`src/rtl/phy_rx_word_assembler.sv`:
```
// Receive word assembler: finds word alignment on COM characters and packs
// four data bytes (first byte in [31:24]) into a registered 32-bit word.
module phy_rx_word_assembler #(
    parameter logic [7:0] COM_CHAR   = 8'hBC,
    parameter int         LOCK_COUNT = 4
) (
    input  logic        clk_4f,
    input  logic        reset,
    input  logic        valid_in,
    input  logic [7:0]  data_in,
    output logic        valid_out,
    output logic [31:0] data_out,
    output logic        active,
    output logic        align_err
);

    localparam logic [3:0] LOCK_CNT = 4'(LOCK_COUNT);

    typedef enum logic {
        SEARCH = 1'b0,
        LOCKED = 1'b1
    } state_t;

    state_t      state_q, state_d;
    logic [3:0]  com_cnt_q, com_cnt_d;
    logic [1:0]  byte_idx_q, byte_idx_d;
    logic [31:0] part_q, part_d;
    logic [31:0] data_out_q, data_out_d;
    logic        valid_out_q, valid_out_d;
    logic        active_q, active_d;
    logic        align_err_q, align_err_d;
    logic [3:0]  com_cnt_inc;

    assign com_cnt_inc = com_cnt_q + 4'd1;

    always_comb begin
        state_d     = state_q;
        com_cnt_d   = com_cnt_q;
        byte_idx_d  = byte_idx_q;
        part_d      = part_q;
        data_out_d  = data_out_q;
        valid_out_d = 1'b0;
        align_err_d = 1'b0;

        // Stall cycles (valid_in=0) leave every piece of state untouched.
        if (valid_in) begin
            case (state_q)
                SEARCH: begin
                    if (data_in == COM_CHAR) begin
                        // >= so a re-lock seeded with count 1 still works when LOCK_COUNT is 1.
                        if (com_cnt_inc >= LOCK_CNT) begin
                            state_d    = LOCKED;
                            com_cnt_d  = 4'd0;
                            byte_idx_d = 2'd0;
                        end else begin
                            com_cnt_d = com_cnt_inc;
                        end
                    end else begin
                        com_cnt_d = 4'd0;
                    end
                end
                LOCKED: begin
                    if (data_in == COM_CHAR) begin
                        if (byte_idx_q != 2'd0) begin
                            align_err_d = 1'b1;
                            state_d     = SEARCH;
                            com_cnt_d   = 4'd1;
                            byte_idx_d  = 2'd0;
                            part_d      = 32'h0;
                        end
                    end else begin
                        case (byte_idx_q)
                            2'd0: part_d[31:24] = data_in;
                            2'd1: part_d[23:16] = data_in;
                            2'd2: part_d[15:8]  = data_in;
                            default: begin
                                data_out_d  = {part_q[31:8], data_in};
                                valid_out_d = 1'b1;
                                part_d      = 32'h0;
                            end
                        endcase
                        byte_idx_d = byte_idx_q + 2'd1;
                    end
                end
                default: state_d = SEARCH;
            endcase
        end

        active_d = (state_d == LOCKED);
    end

    always_ff @(posedge clk_4f) begin
        if (reset) begin
            state_q     <= SEARCH;
            com_cnt_q   <= 4'd0;
            byte_idx_q  <= 2'd0;
            part_q      <= 32'h0;
            data_out_q  <= 32'h0;
            valid_out_q <= 1'b0;
            active_q    <= 1'b0;
            align_err_q <= 1'b0;
        end else begin
            state_q     <= state_d;
            com_cnt_q   <= com_cnt_d;
            byte_idx_q  <= byte_idx_d;
            part_q      <= part_d;
            data_out_q  <= data_out_d;
            valid_out_q <= valid_out_d;
            active_q    <= active_d;
            align_err_q <= align_err_d;
        end
    end

    assign valid_out = valid_out_q;
    assign data_out  = data_out_q;
    assign active    = active_q;
    assign align_err = align_err_q;

endmodule
```
`config.mk`:
```
export PLATFORM = asap7
export DESIGN_NAME = phy_rx_word_assembler
export DESIGN_NICKNAME = d
export VERILOG_FILES = /design/src/rtl/phy_rx_word_assembler.sv
export SDC_FILE = /design/constraint.sdc
export NUM_CORES = 1
export LEC_CHECK = 0
export ABC_AREA = 0
export BUFFER_PORTS_ARGS = -buffer_cell BUFx2_ASAP7_75t_R
export CAP_MARGIN = 20
export CORE_MARGIN = 1
export CORE_UTILIZATION = 59
export CORNER = BC
export CTS_BUF_LIST = BUFx2_ASAP7_75t_R
export DETAILED_ROUTE_END_ITERATION = 16
export GPL_TIMING_DRIVEN = 1
export PLACE_DENSITY = 0.93
export SETUP_SLACK_MARGIN = 40.0
export SLEW_MARGIN = 20
export SYNTH_ARGS = -nofsm -noshare
export SYNTH_HDL_FRONTEND = slang
export SYNTH_SLANG_ARGS = --single-unit
```
`constraint.sdc`:
```
# times in ps, capacitances in fF
create_clock -name clk_4f -period 230 [get_ports clk_4f]
set_input_delay 34.5 -clock clk_4f [delete_from_list [all_inputs] [get_ports clk_4f]]
set_output_delay 34.5 -clock clk_4f [all_outputs]
set_load 2 [all_outputs]
```
==> results of run 1 <==
## cells by family after synthesis
logic type / count (synthesis)
xor+xnor: 1
compound gates: 73
flops: 63
buf+inv: 76
simple gates: 120
## worst paths after layout
| check | endpoint | startpoint |
|---|---|---|
| worst max-delay path | data_out[10]$_SDFFE_PP0P_ | active$_SDFFE_PP0P_ |
| worst min-delay path | com_cnt_q[1]$_SDFFE_PP0P_ | valid_in |
| worst max register to register | data_out[10]$_SDFFE_PP0P_ | active$_SDFFE_PP0P_ |
| worst min register to register | part_q[18]$_SDFFE_PP0P_ | part_q[18]$_SDFFE_PP0P_ |
## per-layer routing
metal	vias to the layer above	share of wire, %	global-route usage (%)
M7	-	0	0
M6	0	0	0
M5	0	3.3	3.44
M4	37	11	3.16
M3	193	49	16.8
M2	1600	36	18.7
M1	1200	-	-
## cell usage after synthesis (4+ instances only)
master / instances / share of area, %
NAND2x1: 43 / 8.9
BUFx2: 19 / 3.3
OAI21x1: 6 / 1.7
BUFx6f: 5 / 1.7
BUFx3: 4 / 0.83
AND5x1: 9 / 2.5
OR5x1: 13 / 3.6
OA21x2: 10 / 2.4
AND3x1: 6 / 1.2
DFFHQNx1: 63 / 43
INVx1: 47 / 4.9
AOI21x1: 4 / 1.1
OR2x2: 9 / 1.9
NOR2x1: 17 / 3.5
OR3x1: 7 / 1.4
AO21x1: 13 / 2.7
OA211x2: 37 / 10
AND2x2: 13 / 2.7
## per-stage QoR
step / worst slack, ps / area (µm²) / total power [W]
after floorplan: 40.2 / 42.4 / 0.000457
after global placement: 24.1 / 46.0 / 0.000465
after detailed placement: 18.6 / 46.0 / 0.000465
after CTS: 43.5 / 47.2 / 0.000663
after global routing: 43.5 / 47.2 / 0.000679
final: 47.5 / 47.2 / 0.000665
## area by class of cell
class / count / share of cell area, %
clock buffers: 10 / 1.54
clock inverters: 5 / 0.679
inverters: 48 / 4.48
multi-input cells: 194 / 41.2
flip-flops and latches: 63 / 38.9
well taps: 62 / 3.83
repair buffers: 55 / 9.29
## worst max-delay path: cells and delay by family, from the launching register on
kind            cells  cell delay (ps)
simple gates        3               65
buf+inv             2               39
flops               1               47
compound gates      1               26
## registers in the layout, summed over array words and instances (netlist names)
name / flops
part_q: 24
byte_idx_q: 2
data_out: 32
active: 1
align_err: 1
com_cnt_q: 2
valid_out: 1
## power by group
group / switching (W) / internal (W)
clock: 0.000150 / 0.0000656
combinational: 0.0000202 / 0.0000137
sequential: 0.00000253 / 0.000413
total: 0.000173 / 0.000492
## what timing repair did
item	4_1_cts	5_1_grt
endpoints found under the setup margin	24	4
pin swaps	0	1
setup buffers	1	0
resized for setup	1	1
hold buffers	0	0
==> impl_metrics.tcl, run 1 <==
set metrics [dict create \
    clkTransAtPathRegs_ps 22 \
    core_region_area_um2 70.5 \
    avgSynthCellArea_um2 0.127 \
    crit_path_max_incr_delay_ps 47 \
    seqCellArea_um2 18.4 \
    min_path_type "primary input to flip-flop" \
    synth_comb_area_leader "simple AND/OR/NAND/NOR gates" \
    cp_slowest_cell "DFFHQNx2" \
    fin_crit_ps 182 \
    htreeDepth 3 \
    synth_xor_area_share_pct 0.379 \
    synthFlopType "DFFHQNx1" \
    hold_path_depth 3 \
    nNetsFinal 382 \
    status "finished, final reports clean" \
    ant_nets 0 \
    io_buffers 45 \
    cellLeakagePower_nw 32.4 \
    vdd_ir_drop_max_v 0.00411 \
    start_util_pct 60.1 \
    cts_buffers 9 \
    place_inst 421 \
    hpwl_um 554 \
    multi_input_area_um2 19.5 \
    rsz0062_at_grt "false" \
    hold_violations 0 \
    drv_cap 0 \
    start_kind "flip-flop" \
    die_h_um 10.5 \
    synth_simple_gate_area_share_pct 26.4 \
    final.period_utilization_pct 79.3 \
    drtIter0Drc 99 \
    track_usage_pct 8.59 \
    fin_skew_ps 2.97 \
    finalHoldWorstSlack_ps 19.9 \
    cts_tree "done" \
    nFillCells 377 \
    reg2regPathDepth 6 \
    synthAdderAreaFrac_pct 0 \
    fin_tns_setup_ps 0 \
    crit_chain "INVx2 > AND3x1 > AND3x2 > BUFx6f > NAND2x1 > OA211x2" \
    drc_errors 0 \
    yosysSeqAreaShare_pct 43.4 \
    synth_compound_area_share_pct 19.1 \
    final_cell_mix "DFFHQNx1, BUFx2, INVx1, NAND2x1, OA211x2" \
    vias_per_cell 6.93 \
    end_kind "flip-flop" \
    grt_pass1_wl_um 1220 \
    m3WireLength_um 378 \
    wl_m2_um 279 \
    clock_path_buffers 2 \
    overflow 0 \
    synthArstFlopShare_pct 0 \
    worst-setup-path-type "flip-flop to flip-flop" \
    syn_inst 333 \
    clk_latency_ps 45 \
    synth_warnings 1 \
    fmax_ghz 5.48 \
    p_per_area_nw_per_um2 14100 \
    syn_to_final_growth_pct 11.5 \
    boundaryPins 46 \
    path_max_fanout 22 \
    ys_ff_latch 63 \
    final_common_cell "DFFHQNx1" \
    firstDrtPassIters 4 \
    drive_gt1_share_pct 38.4 \
    wl_m4_um 83 \
    dieArea_um2 110 \
    syn_area_um2 42.4 \
    via_count 3030 \
    num_antenna_cells 0 \
    place_congestion 0.503 \
    routedWlPerCell_um 1.75 \
    die_x_um 10.5 \
    finalMaxSlewViolations 0 \
    synth_nets 344 \
    regToRegSetupSlack_ps 48 \
    first_global_vias 2682 \
    utilization_pct 67.0 \
    worst_pin_slew_ps 70.0 \
    rows 31 \
    arrival_ps 228 \
    slew_headroom_pct 78.1 \
    wl_um 766 \
    grt_max_degree 38 \
    final_cells 437 \
    setup_viol 0 \
    cts.sinks 63 \
    worst_ep_required_time_ps 276 \
    synth.distinct_cells 26 \
    cts_root_buf "BUFx2" \
]
Note: power is estimated with default switching activity, not from simulation.
==> run 2: changes to the inputs <==
ABC_AREA = 1   (was 0)
CORE_UTILIZATION = 60   (was 59)
PLACE_DENSITY = 0.94   (was 0.93)
clock period = 170 ps   (was 230 ps; I/O delays follow)
==> run 2 against run 1 <==
First-iteration DRC count down 38%. Final cell count up 25%. Register-to-register slack worse by 41 ps. Setup slack worse by 41 ps. Highest routed layer unchanged.
==> impl_metrics.tcl, run 2 <==
set metrics [dict create \
    vias_per_cell 6.56 \
    worst_pin_slew_ps 70.5 \
    fmax_ghz 6.11 \
    start_util_pct 61.6 \
    drtIter0Drc 61 \
    dieArea_um2 117 \
    first_global_vias 3469 \
    cts_tree "done" \
    yosysTopAreaCellShare_pct 39.2 \
    clock_path_buffers 2 \
    ys_ff_latch 63 \
    fin_crit_ps 164 \
    cts_root_buf "BUFx2" \
    fin_skew_ps 3.83 \
    vdd_ir_drop_max_v 0.00456 \
    io_buffers 45 \
    ant_nets 0 \
    finalMaxSlewViolations 0 \
    synthArstFlopShare_pct 0 \
    cts_buffers 9 \
    min_path_type "primary input to flip-flop" \
    cpMostUsedCell "AOI21x1" \
    final_cells 547 \
    drv_cap 0 \
    die_x_um 10.8 \
    final_cell_mix "BUFx3, INVx1, AOI21x1, DFFHQNx1, OAI21x1" \
    synth.area.top_cells "DFFHQNx1, AOI21x1, OAI21x1" \
    hold_violations 0 \
    rsz0062_at_grt "true" \
    drive_gt1_share_pct 35.4 \
    p_total_w 0.00101 \
    clkTransAtPathRegs_ps 25 \
    status "finished, final reports clean" \
    overflow 0 \
    synthFlopType "DFFHQNx1" \
    syn_to_final_growth_pct 31.2 \
    final.period_utilization_pct 96.3 \
    slew_headroom_pct 78.0 \
    yosysMostFrequentCell "INVx1" \
    track_usage_pct 11.3 \
    arrival_ps 198 \
    num_antenna_cells 0 \
    syn_inst 378 \
    nNetsFinal 489 \
    grt_pass1_wl_um 1710 \
    design_area_um2 61.5 \
    htreeDepth 3 \
    boundaryPins 46 \
    place_inst 504 \
    placed_area_um2 55.2 \
    synth_common_cells "INVx1, AOI21x1, DFFHQNx1" \
    firstDrtPassIters 4 \
    synth.distinct_cells 24 \
    drc_errors 0 \
    crit_path_max_incr_delay_ps 58 \
    fin_tns_setup_ps 0 \
    routedWlPerCell_um 1.90 \
    via_count 3586 \
    hpwl_um 647 \
    wl_um 1040 \
    place_congestion 0.523 \
    yosysSeqAreaShare_pct 39.2 \
    clk_latency_ps 47 \
    critical-path-top-delay-family "flip-flops" \
    synth_nets 389 \
    worst-setup-path-type "flip-flop to flip-flop" \
    largest_reg_flops 32 \
    rows 32 \
    synth_warnings 1 \
    cellLeakagePower_nw 43.6 \
    end_kind "flip-flop" \
    start_kind "flip-flop" \
    cts.sinks 63 \
    worst_ep_required_time_ps 204 \
    avgSynthCellArea_um2 0.124 \
    cp_slowest_cell "DFFHQNx2" \
    final_common_cell "BUFx3" \
    p_per_area_nw_per_um2 16500 \
    crit_buf_inv 2 \
    yosysTopAreaCell "DFFHQNx1" \
    core_region_area_um2 76.0 \
    path_max_fanout 8 \
    grt_max_degree 40 \
    finalHoldWorstSlack_ps 3.49 \
    setup_viol 0 \
    syn_area_um2 46.9 \
    die_h_um 10.8 \
    crit_chain "NAND2x2 > INVx2 > AOI21x1 > BUFx6f > NAND3x2 > AOI21x1" \
]
[run 2: cell families (layout without fill, tap and decap cells)]
kind of cell	after synthesis	in the layout	share of synthesized area [%]
AOI/OAI and AO/OA	136	136	31.8
buffers and inverters	100	205	11.2
DFF	63	63	39.2
and+or+nand+nor	79	79	17.8
[run 2: through the flow]
stage | utilization, % | setup WS [ps]
6_report | 80.8 | 6.29
5_1_grt | 80.8 | 3.23
4_1_cts | 79.0 | 12.9
3_5_place_dp | 72.6 | 1.13
3_3_place_gp | 72.6 | 4.46
2_1_floorplan | - | 5.78
[run 2: area by class of cell]
| class | count | area [µm²] |
|---|---|---|
| Fill cell | 283 | 14.6 |
| Clock inverter | 7 | 0.481 |
| Clock buffer | 9 | 0.656 |
| Timing Repair Buffer | 110 | 11.3 |
| Multi-Input combinational cell | 215 | 24.9 |
| Inverter | 79 | 3.85 |
| Sequential cell | 63 | 18.4 |
| Tap cell | 64 | 1.87 |
[run 2: worst paths after layout]
check / start / to / slack, ps / cells past startpoint
worst max-delay path: byte_idx_q[0]$_SDFFE_PP0P_ / part_q[17]$_SDFFE_PP0P_ / 6 / 6
worst min-delay path: valid_in / byte_idx_q[1]$_SDFFE_PP0P_ / 3 / 4
worst max register to register: byte_idx_q[0]$_SDFFE_PP0P_ / part_q[17]$_SDFFE_PP0P_ / 6 / 6
worst min register to register: part_q[28]$_SDFFE_PP0P_ / data_out[28]$_SDFFE_PP0P_ / 36 / 1
[run 2: timing repair]
| item | 4_1_cts | 5_1_grt |
|---|---|---|
| setup endpoints to repair | 97 | 97 |
| hold endpoints to repair | 1 | 0 |
| setup buffers | 13 | 8 |
| pin swaps | 24 | 21 |
| cloned | 5 | 0 |
| resized for setup | 70 | 15 |
| hold buffers | 1 | 0 |
[run 2: layer usage]
layer	wire, µm	share of wire [%]	track usage, %	up-vias
M1	-	-	-	1397
M2	350	34	23.6	1924
M3	565	54	24.4	231
M4	97	9.3	3.78	34
M5	27	2.6	3.09	0
M6	0	0	0	0
M7	0	0	0	-
[run 2: worst register-to-register path, stage by stage (launching register included)]
cell	delay, ps
DFFHQNx2	58
NAND2x2	25
INVx2	11
AOI21x1	11
BUFx6f	23
NAND3x2	12
AOI21x1	11
[run 2: power by group]
group          leakage, nW  internal [W]  switching (W)  total (W)
Combinational         32.4     0.0000528      0.0000866   0.000139
Sequential            10.5      0.000560     0.00000402   0.000564
Clock                0.701     0.0000888       0.000222   0.000311
==> run 3: changes to the inputs <==
CORE_ASPECT_RATIO = 0.7   (was not set)
==> run 3 against run 2 <==
Via count down 0.86%. Largest power group unchanged. Register-to-register slack improved by 2 ps. First-iteration DRC count is 4.9% lower. Die area increased by 0.49%. Clock skew up 0.19 ps. Setup slack better by 2.1 ps. Sequential power hardly changed. Cell area is 1.7% lower. Global-route usage decreased by 0.72 points. Utilization fell by 2.1 points.
==> impl_metrics.tcl, run 3 (synthesis results as in run 2) <==
set metrics [dict create \
    slew_headroom_pct 84.2 \
    drc_errors 0 \
    reg2regPathDepth 7 \
    cts_buffers 9 \
    drv_cap 0 \
    routedWlPerCell_um 1.86 \
    start_util_pct 61.1 \
    final_cells 535 \
    clk_latency_ps 46 \
    overflow 0 \
    grt_pass1_wl_um 1590 \
    critical-path-top-delay-family "flip-flops" \
    fin_crit_ps 162 \
    cp_slowest_cell "DFFHQNx2" \
    wl_um 995 \
    via_count 3555 \
    min_path_type "primary input to flip-flop" \
    p_per_area_nw_per_um2 16300 \
    ant_nets 0 \
    utilization_pct 78.8 \
    arrival_ps 197 \
    syn_to_final_growth_pct 29.0 \
    die_h_um 9.40 \
    clkTransAtPathRegs_ps 25 \
    num_antenna_cells 0 \
    place_inst 496 \
    end_kind "flip-flop" \
    dieArea_um2 118 \
    finalMaxSlewViolations 0 \
    worst_ep_required_time_ps 205 \
    setup_ws_ps 8.37 \
    placed_area_um2 55.2 \
    cp.depth 7 \
    cts_tree "done" \
    final_common_cell "BUFx3" \
    vdd_ir_drop_max_v 0.00624 \
    critPathLaunch "byte_idx_q[1]$_SDFFE_PP0P_" \
    clock_path_buffers 2 \
    status "finished, final reports clean" \
    cellLeakagePower_nw 42.6 \
    hold_violations 0 \
    dp_slack_ps 0.654 \
    firstDrtPassIters 4 \
    largest_reg_flops 32 \
    regToRegSetupSlack_ps 8 \
    htreeDepth 3 \
    crit_chain "BUFx6f > NAND2x2 > INVx2 > AOI21x1 > BUFx6f > NAND3x1 > AOI21x1" \
    io_buffers 45 \
    design_area_um2 60.5 \
    hold_path_depth 3 \
    final.period_utilization_pct 95.1 \
    worst_pin_slew_ps 50.4 \
    first_global_vias 3381 \
    fmax_ghz 6.19 \
    setup_viol 0 \
    core_region_area_um2 76.8 \
    nNetsFinal 488 \
    path_max_fanout 8 \
    die_x_um 12.6 \
    final_cell_mix "BUFx3, INVx1, AOI21x1, DFFHQNx1, OAI21x1" \
    drtIter0Drc 58 \
    vias_per_cell 6.64 \
    crit_path_max_incr_delay_ps 54 \
    hp-start "data_in[7]" \
    cts_root_buf "BUFx2" \
    nFillCells 348 \
    drive_gt1_share_pct 35.6 \
    grt_max_degree 21 \
    track_usage_pct 10.6 \
    rows 27 \
    worst-setup-path-type "flip-flop to flip-flop" \
    rsz0062_at_grt "true" \
    start_kind "flip-flop" \
    r2r_start "byte_idx_q[1]$_SDFFE_PP0P_" \
    place_congestion 0.546 \
    timing.rr.end "part_q[21]$_SDFFE_PP0P_" \
    crit_buf_inv 3 \
    fin_skew_ps 4.02 \
    hpwl_um 685 \
    cp-endpoint "part_q[21]$_SDFFE_PP0P_" \
    boundaryPins 46 \
    cts.sinks 63 \
    fin_tns_setup_ps 0 \
]
[run 3: cell count changes in the layout (fill, tap and decap cells not counted), sizes merged]
cell  change
INV       -1
BUF       -1
[run 3: worst min path at each step]
stage                                      to  slack, ps
CTS                  data_out[2]$_SDFFE_PP0P_          1
finish               data_out[7]$_SDFFE_PP0P_          3
global placement    data_out[14]$_SDFFE_PP0P_         36
floorplan            data_out[5]$_SDFFE_PP0P_         25
global route         data_out[2]$_SDFFE_PP0P_        0.8
detailed placement  data_out[14]$_SDFFE_PP0P_         36
[run 3: layout make-up]
| type | count | area (µm²) | area share, % |
|---|---|---|---|
| multi-input cells | 215 | 24.9 | 41.2 |
| flip-flops and latches | 63 | 18.4 | 30.4 |
| repair buffers | 109 | 10.7 | 17.7 |
| inverters | 79 | 3.85 | 6.37 |
| well taps | 54 | 1.57 | 2.60 |
| clock buffers | 9 | 0.656 | 1.09 |
| clock inverters | 6 | 0.365 | 0.603 |
[run 3: power by group]
group,internal [W],total [W],leakage [nW],switching (W)
clock network,0.0000828,0.000287,0.603,0.000204
registers,0.000560,0.000563,10.5,0.00000344
logic,0.0000487,0.000132,31.6,0.0000833
[run 3: per-layer routing]
layer,up-vias,routed length [µm],share of wire [%],GRT usage (%)
M1,1395,-,-,-
M3,226,503,51,21.3
M7,-,0,0,0
M6,0,0,0,0
M5,0,29,2.9,2.96
M2,1897,339,34,22.7
M4,37,123,12,4.73
[run 3: worst min-delay path, delay by kind of cell]
kind                   cells  cell delay (ps)
buffers and inverters      2               26
AO/OA/AOI/OAI              1               10
[run 3: metrics by stage]
stage                     hold WS (ps)  total power, W
after floorplan                   25.1        0.000668
after global placement            35.6        0.000702
after detailed placement          35.8        0.000704
after CTS                         1.16        0.000977
after global routing             0.827         0.00100
final                             3.02        0.000983
[run 3: what timing repair did]
item / CTS / global route
setup buffers: 15 / 4
cloned: 3 / 1
endpoints found under the setup margin: 97 / 98
gates resized for setup: 62 / 8
hold endpoints to repair: 1 / 0
pin swaps: 14 / 12
hold buffers: 1 / 0
